`src/rtl/mmio_console.sv`:
```
// rtl/mmio_console.sv - Avalon-MM console agent: TX byte FIFO, 8N1 serialiser and sticky exit latch.
// Define CONSOLE_SIM_PRINT_EN to echo popped bytes and exit codes to the simulator console.
module mmio_console #(
   parameter int FIFO_DEPTH = 16,
   parameter int BIT_CYCLES = 8
) (
   input  logic        clk,
   input  logic        rst,
   input  logic [3:0]  address,
   input  logic        read,
   input  logic        write,
   input  logic [31:0] host_to_agent,
   output logic [31:0] agent_to_host,
   output logic        readdatavalid,
   output logic        waitrequest,
   output logic        tx,
   output logic        exit_valid,
   output logic [31:0] exit_code
);
   localparam int AW = $clog2(FIFO_DEPTH);
   localparam int CW = $clog2(BIT_CYCLES);
   localparam logic [CW-1:0] LAST_CYC = CW'(BIT_CYCLES - 1);
   localparam logic [AW:0]   FULL_CNT = (AW + 1)'(FIFO_DEPTH);

   typedef enum logic [1:0] {IDLE, START, DATA, STOP} state_t;

   state_t        state, next_state;
   logic [7:0]    mem [FIFO_DEPTH];
   logic [AW-1:0] wr_ptr, rd_ptr;
   logic [AW:0]   count;
   logic          full, empty, push, pop, busy, bit_done;
   logic [CW-1:0] cyc_cnt;
   logic [2:0]    bit_idx;
   logic [7:0]    shift;
   logic [31:0]   status_word;

   // full comes from the count register, so a pop in the same cycle cannot release a stalled write
   assign full        = (count == FULL_CNT);
   assign empty       = (count == '0);
   assign waitrequest = write && (address == 4'h0) && full;
   assign push        = write && (address == 4'h0) && !full;
   assign busy        = (state != IDLE);
   assign bit_done    = (cyc_cnt == LAST_CYC);
   assign status_word = {16'h0, 8'(count), 5'h0, busy, empty, full};

   always_ff @(posedge clk) begin
      if (push) mem[wr_ptr] <= host_to_agent[7:0];
   end

   always_ff @(posedge clk or posedge rst) begin
      if (rst) begin
         wr_ptr <= '0;
         rd_ptr <= '0;
         count  <= '0;
      end else begin
         if (push) wr_ptr <= wr_ptr + 1'b1;
         if (pop)  rd_ptr <= rd_ptr + 1'b1;
         case ({push, pop})
            2'b10:   count <= count + 1'b1;
            2'b01:   count <= count - 1'b1;
            default: count <= count;
         endcase
      end
   end

   always_ff @(posedge clk or posedge rst) begin
      if (rst) state <= IDLE;
      else     state <= next_state;
   end

   always_comb begin
      next_state = state;
      pop        = 1'b0;
      tx         = 1'b1;
      case (state)
         IDLE: begin
            if (!empty) begin
               pop        = 1'b1;
               next_state = START;
            end
         end
         START: begin
            tx = 1'b0;
            if (bit_done) next_state = DATA;
         end
         DATA: begin
            tx = shift[0];
            if (bit_done && bit_idx == 3'd7) next_state = STOP;
         end
         STOP: begin
            if (bit_done) next_state = IDLE;
         end
         default: next_state = IDLE;
      endcase
   end

   // Bit timer idles at zero so every frame starts on a full-length start bit
   always_ff @(posedge clk or posedge rst) begin
      if (rst) begin
         cyc_cnt <= '0;
         bit_idx <= '0;
         shift   <= '0;
      end else begin
         if (state == IDLE || bit_done) cyc_cnt <= '0;
         else                           cyc_cnt <= cyc_cnt + 1'b1;
         if (pop)                            shift <= mem[rd_ptr];
         else if (state == DATA && bit_done) shift <= {1'b0, shift[7:1]};
         if (state == START)                 bit_idx <= '0;
         else if (state == DATA && bit_done) bit_idx <= bit_idx + 1'b1;
      end
   end

   always_ff @(posedge clk or posedge rst) begin
      if (rst) begin
         readdatavalid <= 1'b0;
         agent_to_host <= '0;
      end else begin
         readdatavalid <= read;
         if (read && address == 4'h4) agent_to_host <= status_word;
         else                         agent_to_host <= '0;
      end
   end

   // Only the first EXIT write is honoured; later ones are dropped until reset
   always_ff @(posedge clk or posedge rst) begin
      if (rst) begin
         exit_valid <= 1'b0;
         exit_code  <= '0;
      end else if (write && address == 4'h8 && !exit_valid) begin
         exit_valid <= 1'b1;
         exit_code  <= host_to_agent;
      end
   end

`ifdef CONSOLE_SIM_PRINT_EN
   always @(posedge clk) begin
      if (!rst && pop) $write("%c", mem[rd_ptr]);
      if (!rst && write && address == 4'h8 && !exit_valid) $display("exit(%h)", host_to_agent);
   end
`else
`endif

endmodule
```
`config.mk`:
```
export PLATFORM = asap7
export DESIGN_NAME = mmio_console
export DESIGN_NICKNAME = d
export VERILOG_FILES = /design/src/rtl/mmio_console.sv
export SDC_FILE = /design/constraint.sdc
export NUM_CORES = 1
export LEC_CHECK = 0
export ABC_AREA = 1
export BUFFER_PORTS_ARGS = -buffer_cell BUFx4_ASAP7_75t_R
export CAP_MARGIN = 25
export CORE_MARGIN = 1.2
export CORE_UTILIZATION = 35
export CORNER = BC
export CTS_BUF_LIST = BUFx4_ASAP7_75t_R BUFx8_ASAP7_75t_R BUFx16f_ASAP7_75t_R
export DETAILED_ROUTE_END_ITERATION = 10
export PLACE_DENSITY = 0.52
export SYNTH_ARGS = -nofsm -noshare
export SYNTH_HDL_FRONTEND = slang
export SYNTH_SLANG_ARGS = --single-unit
```
`constraint.sdc`:
```
# times in ps, capacitances in fF
create_clock -name clk -period 740 [get_ports clk]
set_input_delay 111 -clock clk [delete_from_list [all_inputs] [get_ports clk]]
set_output_delay 111 -clock clk [all_outputs]
set_load 0.5 [all_outputs]
```
==> flow_summary.yaml, run 1 <==
outcome:
  outcome: "finished, final reports clean"
sta:
  skew_ps: 4.885
  rsz0062_at_grt: "no"
  fmax_mhz: 2897
  slew_violations: 0
  period_share: 0.4665
  hold_viol: 0
  final.min_clock_period_ps: 345.2
  worstMarginPinSlew_ps: 207.3
  relSlewSlack: 0.3523
  setup_violations: 0
  setup-tns-final_ps: 0
clocking:
  clk_pin_slew_worst_paths_ps: 12
  clock-sinks: 199
  cts_root_buf: "BUFx8"
  clockBufferDepth: 2
  cts_setup_buffers: 0
  cts_resized: 0
  cts_tree: "built"
  postCtsHoldBufs: 0
  htree_levels: 4
  numCtsBuffers: 17
  insertion_delay_ps: 63
die:
  die_area_um2: 579.1
  initial_core_util: 0.3566
  dieWidth_um: 24.07
  die_h_um: 24.07
  fp.coreArea_um2: 460.7
  fp-row-count: 79
  ios: 108
global_route:
  grt-ovfl-total: 0
  grt_pass1_wl_um: 5472
  grt_usage: 0.07628
  grt_max_degree: 57
  first_global_vias: 9466
worst_setup_path:
  cp_max_fo: 22
  required_ps: 786
  ff2ff_setup_slack_ps: 395
  crit_chain: "INVx1 > NAND2x1 > OAI21x1 > NOR2x1 > AOI21x1 > AOI21x1 > AOI21x1"
  critPathLaunch: "rd_ptr[1]"
  timing.rr.end: "shift[4]"
  cpMostUsedCell: "AOI21x1"
  ff2ff_path_depth: 7
  crit_slowest_cell: "INVx1"
  crit_type: "flop to flop"
  arrival_ps: 391
  cp_slowest_stage_delay_ps: 103
  setup.worst_path.end: "shift[4]"
  path_buf_inv: 1
  end_kind: "flop"
  startpoint_type: "flop"
  cpLargestDelayFamily: "buffers and inverters"
  r2r_start: "rd_ptr[1]"
  crit_cells: 7
pwr:
  leakagePower_nw: 108.5
  clkPwrFrac: 0.317
  power_frac_seq: 0.388
  comb_power_share: 0.295
  internal_power_mw: 0.8907
  p_sw_frac: 0.3533
  peakVddDrop_v: 0.004508
  p_sw_mw: 0.4867
  power_density_nw_per_um2: 7578
cells_and_area:
  final_design_area_no_fill_um2: 181.8
  antennaDiodeCount: 0
  fin_nets: 1407
  fin_util: 0.3946
  layout-drive-gt1-share: 0.1422
  areaGrowthSynthToFinish_pct: 10.65
routing:
  via_per_inst: 6.708
  first_pass_iters: 4
  wl_um: 3562
  ant_nets: 0
  vias: 10300
  wire_per_inst_um: 2.319
  route.detailed.drc: 0
  drtIter0Drc: 120
yosys:
  yosysWarnings: 1
  ys_seq_area_frac: 0.3910
  synth_top_cell_by_area: "DFFHQNx1"
  syn-cell-area_um2: 164.3
  synth-async-reset-ratio: 0.3568
  ys_types: 32
  syn_inst: 1268
  synth_flop_cell: "DFFHQNx1"
  avgSynthCellArea_um2: 0.1296
  synth_area_leaders: "DFFHQNx1 (23%), DFFASRHQNx1 (16%), NAND2x1 (11%)"
  ys_ff_latch: 199
  yosys.area.top_type_share: 0.2272
run:
  drv_cap: 0
placement:
  post_dp_cell_area_um2: 174.2
  dp.final_hpwl_um: 2354
  port_buffers: 83
  gp_congestion: 0.5287
worst_hold_path:
  hold_class: "flop to flop"
## power groups by stage
stage | registers [mW] | clock network (mW) | logic, mW
finish | 0.534 | 0.436 | 0.407
global route | 0.538 | 0.458 | 0.429
global placement | 0.546 | 0 | 0.399
floorplan | 0.536 | 0 | 0.337
detailed placement | 0.546 | 0 | 0.411
CTS | 0.535 | 0.444 | 0.412
## stage by stage
step / setup WS, ps / power [mW] / instances / hold slack (ps)
after global placement: 372.9 / 0.9450 / 1501 / 41.06
after floorplan: 411.9 / 0.8725 / 1361 / 39.21
final: 394.8 / 1.378 / 1536 / 41.07
after detailed placement: 379.1 / 0.9568 / 1504 / 40.85
after CTS: 389.9 / 1.391 / 1536 / 41.45
after global routing: 375.2 / 1.425 / 1536 / 42.22
## layout by cell type (no fill, tap or decap), types with 6 or more instances in the layout
cell / count
XOR2x2: 11
AND2x2: 16
TIELOx1: 24
AOI22x1: 14
TIEHIx1: 71
DFFASRHQNx1: 71
NOR2x1: 68
NOR3x1: 6
NOR2x2: 6
INVx1: 208
NAND3x1: 96
NAND2x2: 7
BUFx16f: 19
DFFHQNx1: 128
AO21x1: 66
OA21x2: 21
NAND2x1: 210
OAI21x1: 157
BUFx4: 83
AOI21x1: 51
BUFx3: 11
## cell type report
class	count	area (um2)
tie cells	95	4.155
clock buffers	20	6.269
inverters	210	9.229
fillers	2301	278.9
clock inverters	12	1.268
well taps	158	4.607
repair buffers	97	10.19
flip-flops and latches	199	64.24
multi-input cells	745	81.82
## flip-flops by register name, summed over array words and instances (netlist names)
register,count
cyc_cnt,3
exit_valid,1
count,5
bit_idx,3
readdatavalid,1
agent_to_host,8
exit_code,32
mem,128
state,2
rd_ptr,4
shift,8
wr_ptr,4
## worst min path at each step
stage	startpoint	to	slack, ps	cells after the start
2_1_floorplan	cyc_cnt[0]	cyc_cnt[1]	39	1
3_3_place_gp	cyc_cnt[0]	cyc_cnt[1]	41	1
3_5_place_dp	cyc_cnt[1]	cyc_cnt[1]	41	1
4_1_cts	count[1]	count[1]	41	1
5_1_grt	cyc_cnt[1]	cyc_cnt[1]	42	1
6_report	count[1]	count[1]	41	1
## per-layer routing
metal / wire length (um) / GRT usage / part of all wire / up-vias
M4: 203 / 0.02290 / 0.057 / 79
M5: 87 / 0.01884 / 0.024 / 0
M3: 1664 / 0.1449 / 0.47 / 368
M6: 0 / 0 / 0 / 0
M1: - / - / - / 4027
M2: 1606 / 0.1872 / 0.45 / 5829
M7: 0 / 0 / 0 / -
## cell usage after synthesis, types with 7 or more instances
library cell and n:
NAND2x2 7, BUFx3 13, AND2x2 16, AOI22x1 14, OAI21x1 157, NAND3x1 96, BUFx2 86, NAND2x1 210
XOR2x2 11, DFFASRHQNx1 71, DFFHQNx1 128, INVx1 208, AOI21x1 51, AO21x1 66, NOR2x1 68, OA21x2 21
## logic make-up after synthesis
logic type | after synthesis | synth area share
flops | 199 | 0.3910
fa+ha+maj | 2 | 0.002485
compound gates | 311 | 0.2104
simple gates | 421 | 0.2743
buf+inv | 322 | 0.1105
xor+xnor | 11 | 0.01074
other cells | 2 | 0.0005325
Note: power is estimated with default switching activity, not from simulation.
==> inputs of run 2 (changes only) <==
ABC_AREA = 0   (was 1)
clock period = 320 ps   (was 740 ps; I/O delays follow)
==> flow_summary.yaml, run 2 <==
outcome:
  outcome: "finished, final reports clean"
yosys:
  synth_top_cell_by_area: "DFFHQNx1"
  ys_seq_area_frac: 0.4569
  synth_flop_cell: "DFFHQNx1"
  yosysWarnings: 1
  syn-cell-area_um2: 140.6
  synthTopCellsByCount: "NAND2x1 (190), OA21x2 (161), DFFHQNx1 (128)"
  ys_ff_latch: 199
  syn_inst: 1018
  yosysMostFrequentCell: "NAND2x1"
  yosys.area.top_type_share: 0.2655
  avgSynthCellArea_um2: 0.1381
  synth_area_leaders: "DFFHQNx1 (27%), DFFASRHQNx1 (19%), NAND2x1 (12%)"
  synth-async-reset-ratio: 0.3568
  ys_types: 37
clocking:
  cts_resized: 0
  htree_levels: 4
  cts_setup_buffers: 0
  cts_root_buf: "BUFx4"
  clock-sinks: 199
  clk_pin_slew_worst_paths_ps: 13
  clockBufferDepth: 2
  insertion_delay_ps: 82
  cts_tree: "built"
  numCtsBuffers: 17
cells_and_area:
  areaGrowthSynthToFinish_pct: 14.24
  filler_cell_count: 1976
  final_cell_mix: "NAND2x1 (190), OA21x2 (161), DFFHQNx1 (128)"
  instances_no_fill: 1358
  antennaDiodeCount: 0
  top_register: "mem"
  final_common_cell: "NAND2x1"
  top_regs: "mem: 128 flops, exit_code: 32 flops"
  fin_nets: 1241
  layout-drive-gt1-share: 0.3870
  largest_reg_flops: 128
pwr:
  power_density_nw_per_um2: 15730
  leakagePower_nw: 110.2
  internal_power_mw: 1.856
  p_sw_frac: 0.2656
  p_sw_mw: 0.6710
  clkPwrFrac: 0.383
  total_power_mw: 2.527
  power_frac_seq: 0.459
  comb_power_share: 0.158
  peakVddDrop_v: 0.005717
routing:
  wire_per_inst_um: 2.197
  ant_nets: 0
  route.detailed.drc: 0
  vias: 9279
  wl_um: 2984
  drtIter0Drc: 238
  first_pass_iters: 4
  via_per_inst: 6.833
  wl_m2_um: 1377
  m3_wirelength_um: 1390
  dr_wl_m4_um: 165
die:
  initial_core_util: 0.3571
  fp-row-count: 73
  ios: 108
  fp.coreArea_um2: 393.8
  die_area_um2: 503.7
  dieWidth_um: 22.44
  die_h_um: 22.44
sta:
  final.min_clock_period_ps: 293.4
  period_share: 0.9168
  setup-tns-final_ps: 0
  rsz0062_at_grt: "no"
  worstMarginPinSlew_ps: 145.9
  skew_ps: 7.067
  fmax_mhz: 3409
  setup_violations: 0
  slew_violations: 0
  timing.hold.ws_ps: 3.383
  fin_ws_ps: 26.63
  relSlewSlack: 0.5442
  hold_viol: 0
worst_setup_path:
  path_buf_inv: 1
  end_kind: "flop"
  crit_slowest_cell: "DFFASRHQNx1"
  cpLargestDelayFamily: "simple AND/OR/NAND/NOR gates"
  arrival_ps: 363
  cp_slowest_stage_delay_ps: 56
  cp_max_fo: 6
  crit_chain: "AND5x1 > NOR2x1 > OAI21x1 > INVx1 > FAx1 > OR4x2 > OR5x1 > NOR2x1 > AO21x1 > XNOR2x2"
  crit_type: "flop to flop"
  ff2ff_setup_slack_ps: 27
  cpMostUsedCell: "NOR2x1"
  startpoint_type: "flop"
  required_ps: 389
global_route:
  grt_max_degree: 81
  first_global_vias: 8412
  grt_usage: 0.07160
  grt-ovfl-total: 0
  grt_pass1_wl_um: 4567
worst_hold_path:
  hold_class: "input port to flop"
placement:
  dp.final_hpwl_um: 1918
  dp_slack_ps: 24.43
  port_buffers: 83
  gp_congestion: 0.5466
  dp_cells: 1265
run:
  drv_cap: 0
## run 2: per-layer routing
layer | track usage | share of wire
M2 | 0.1806 | 0.46
M3 | 0.1378 | 0.47
M4 | 0.01719 | 0.055
M5 | 0.01409 | 0.017
M6 | 0 | 0
M7 | 0 | 0
## run 2: worst paths after layout
check,from,endpoint,depth (start not counted)
max in group asynchronous,rst,count[1],5
worst max register to register,count[3],count[4],10
worst max-delay path,count[3],count[4],10
worst min-delay path,address[0],exit_valid,3
min in group asynchronous,rst,exit_code[8],5
worst min register to register,exit_valid,exit_valid,1
## run 2: layout make-up
type,instances,area (um2),area share
sequential,199,64.24,0.3999
tie,95,4.155,0.02587
inverter,87,3.820,0.02378
timing repair buffer,173,15.63,0.09730
tap,146,4.257,0.02650
clock inverter,11,0.9331,0.005809
multi-input combinational,626,61.66,0.3839
clock buffer,21,5.934,0.03694
## run 2: worst reg2reg max path, stage by stage (launching register included)
cell and delay (ps):
DFFASRHQNx1 56, AND5x1 31, NOR2x1 14, OAI21x1 17
INVx1 23, FAx1 28, OR4x2 35, OR5x1 35
NOR2x1 8, AO21x1 14, XNOR2x2 21
## run 2: what timing repair did
item / in CTS / in global routing
endpoints found under the hold margin: 106 / 5
endpoints found under the setup margin: 0 / 0
hold buffers: 60 / 1
## run 2: stage by stage
stage	utilization	area (um2)
after floorplan	-	144.7
after global placement	0.3792	149.3
after detailed placement	0.3792	149.3
after CTS	0.4077	160.6
after global routing	0.4079	160.6
final	0.4079	160.6
## run 2: cell families (layout without fill, tap and decap cells)
| family | after synthesis | in the layout | synth area share |
|---|---|---|---|
| AND/OR/NAND/NOR | 335 | 335 | 0.2140 |
| AO/OA/AOI/OAI | 277 | 277 | 0.2078 |
| flip-flops | 199 | 199 | 0.4569 |
| buffers and inverters | 191 | 292 | 0.1041 |
| XOR/XNOR | 12 | 12 | 0.01369 |
| adder cells (fa/ha/maj) | 2 | 2 | 0.002903 |
| other | 2 | 95 | 0.0006221 |
## run 2: power groups by stage
stage	logic (mW)	registers [mW]	clock network (mW)
after floorplan	0.366	1.16	0
after global placement	0.379	1.19	0
after detailed placement	0.380	1.19	0
after CTS	0.398	1.16	0.984
after global routing	0.419	1.17	1.01
final	0.399	1.16	0.967
==> inputs of run 3 (changes only) <==
ABC_AREA = 1   (was 0)
==> flow_summary.yaml, run 3 (synthesized netlist as in run 1, its figures left out) <==
worst_setup_path:
  cpLargestDelayFamily: "simple AND/OR/NAND/NOR gates"
  required_ps: 370
  crit_type: "flop to flop"
  cp_slowest_stage_delay_ps: 54
  cp_max_fo: 5
  timing.rr.end: "count[3]"
  end_kind: "flop"
  crit_slowest_cell: "DFFASRHQNx1"
  arrival_ps: 335
  startpoint_type: "flop"
  ff2ff_path_depth: 13
  path_buf_inv: 3
  r2r_start: "count[3]"
  ff2ff_setup_slack_ps: 35
  crit_chain: "NAND2x2 > NOR2x2 > NAND2x2 > NAND2x2 > NAND2x1 > INVx1 > FAx1 > INVx1 > FAx1 > INVx1 > OAI21x1 > NAND2x1 > XOR2x2"
pwr:
  clkPwrFrac: 0.298
  leakagePower_nw: 111.5
  comb_power_share: 0.305
  p_sw_mw: 1.096
  peakVddDrop_v: 0.008103
  p_sw_frac: 0.3512
  total_power_mw: 3.122
  power_density_nw_per_um2: 16940
  internal_power_mw: 2.025
  power_frac_seq: 0.397
clocking:
  clockBufferDepth: 2
  insertion_delay_ps: 65
  clock-sinks: 199
  clk_pin_slew_worst_paths_ps: 11
  cts_resized: 0
  numCtsBuffers: 17
  cts_root_buf: "BUFx8"
  htree_levels: 4
  cts_tree: "built"
die:
  dieWidth_um: 24.07
  initial_core_util: 0.3566
  fp.coreArea_um2: 460.7
  die_area_um2: 579.1
  ios: 108
  fp-row-count: 79
  die_h_um: 24.07
routing:
  drtIter0Drc: 104
  via_per_inst: 6.663
  route.detailed.drc: 0
  wl_um: 3571
  wire_per_inst_um: 2.264
  ant_nets: 0
  vias: 10510
  first_pass_iters: 4
global_route:
  first_global_vias: 9745
  grt.m2_usage: 0.1862
  use_m4: 0.01875
  busiest_layer: "M2"
  grt-ovfl-total: 0
  use_m3: 0.1450
  grt_pass1_wl_um: 5474
  grt_max_degree: 42
  grt_usage: 0.07588
cells_and_area:
  antennaDiodeCount: 0
  final_design_area_no_fill_um2: 184.3
  final_cell_mix: "INVx1 (210), NAND2x1 (210), OAI21x1 (157)"
  top_register: "mem"
  multi_input_area_um2: 81.82
  filler_cell_count: 2316
  regArea_um2: 64.24
  areaGrowthSynthToFinish_pct: 12.20
  largest_reg_flops: 128
  fin_nets: 1448
  layout-drive-gt1-share: 0.1656
  top_regs: "mem: 128 flops, exit_code: 32 flops"
sta:
  setup_violations: 0
  skew_ps: 7.881
  setup-tns-final_ps: 0
  fmax_mhz: 3508
  hold_viol: 0
  rsz0062_at_grt: "no"
  slew_violations: 0
  final.min_clock_period_ps: 285.0
  relSlewSlack: 0.5142
  worstMarginPinSlew_ps: 155.5
  period_share: 0.8907
run:
  drv_cap: 0
placement:
  gp_congestion: 0.5265
  post_dp_cell_area_um2: 176.5
  dp.final_hpwl_um: 2461
  port_buffers: 83
worst_hold_path:
  hold_path_end: "exit_code[23]"
  min-delay-start: "host_to_agent[23]"
  hold_class: "input port to flop"
  hold_depth: 2
outcome:
  outcome: "finished, final reports clean"
run 3: what timing repair did:
item / 4_1_cts / 5_1_grt
hold buffers: 14 / 2
setup buffers: 0 / 0
endpoints found under the hold margin: 13 / 2
run 3: metal layers:
metal,up-vias,wire length (um)
M1,4109,-
M7,-,0
M2,5962,1610
M5,0,91
M4,76,185
M3,360,1684
M6,0,0
run 3: stage by stage:
stage	util	setup WS (ps)	hold slack (ps)	std cells
2_1_floorplan	-	33.00	38.03	1361
3_3_place_gp	0.3831	36.99	40.59	1529
3_5_place_dp	0.3831	35.64	40.83	1529
4_1_cts	0.3998	34.69	0.4682	1575
5_1_grt	0.4001	24.80	0.03483	1577
6_report	0.4001	34.97	5.696	1577
run 3: how the worst max path moves through the flow:
stage / start / to / cells past startpoint
floorplan: count[2] / count[3] / 13
global placement: count[2] / count[3] / 13
detailed placement: count[2] / count[3] / 13
CTS: count[2] / count[3] / 13
global route: count[2] / count[3] / 13
finish: count[3] / count[3] / 13
run 3: worst register-to-register path, stage by stage, from the launching register on:
cell and delay [ps]:
DFFASRHQNx1 54, NAND2x2 21, NOR2x2 19, NAND2x2 15
NAND2x2 9, NAND2x1 16, INVx1 20, FAx1 20
INVx1 18, FAx1 28, INVx1 13, OAI21x1 8
NAND2x1 8, XOR2x2 24
run 3: power by group through the flow:
stage               clock network (mW)  registers (mW)  logic (mW)
detailed placement                   0            1.27       0.956
CTS                              0.945            1.24       0.963
finish                           0.930            1.24       0.953
floorplan                            0            1.24       0.779
global route                     0.976            1.25        1.00
global placement                     0            1.26       0.953
run 3: final cells by class:
cell class | instances | area share
inverter | 210 | 0.05007
timing repair buffer | 138 | 0.07395
clock inverter | 11 | 0.003876
tie | 95 | 0.02254
sequential | 199 | 0.3485
multi-input combinational | 745 | 0.4439
clock buffer | 21 | 0.03219
tap | 158 | 0.02499
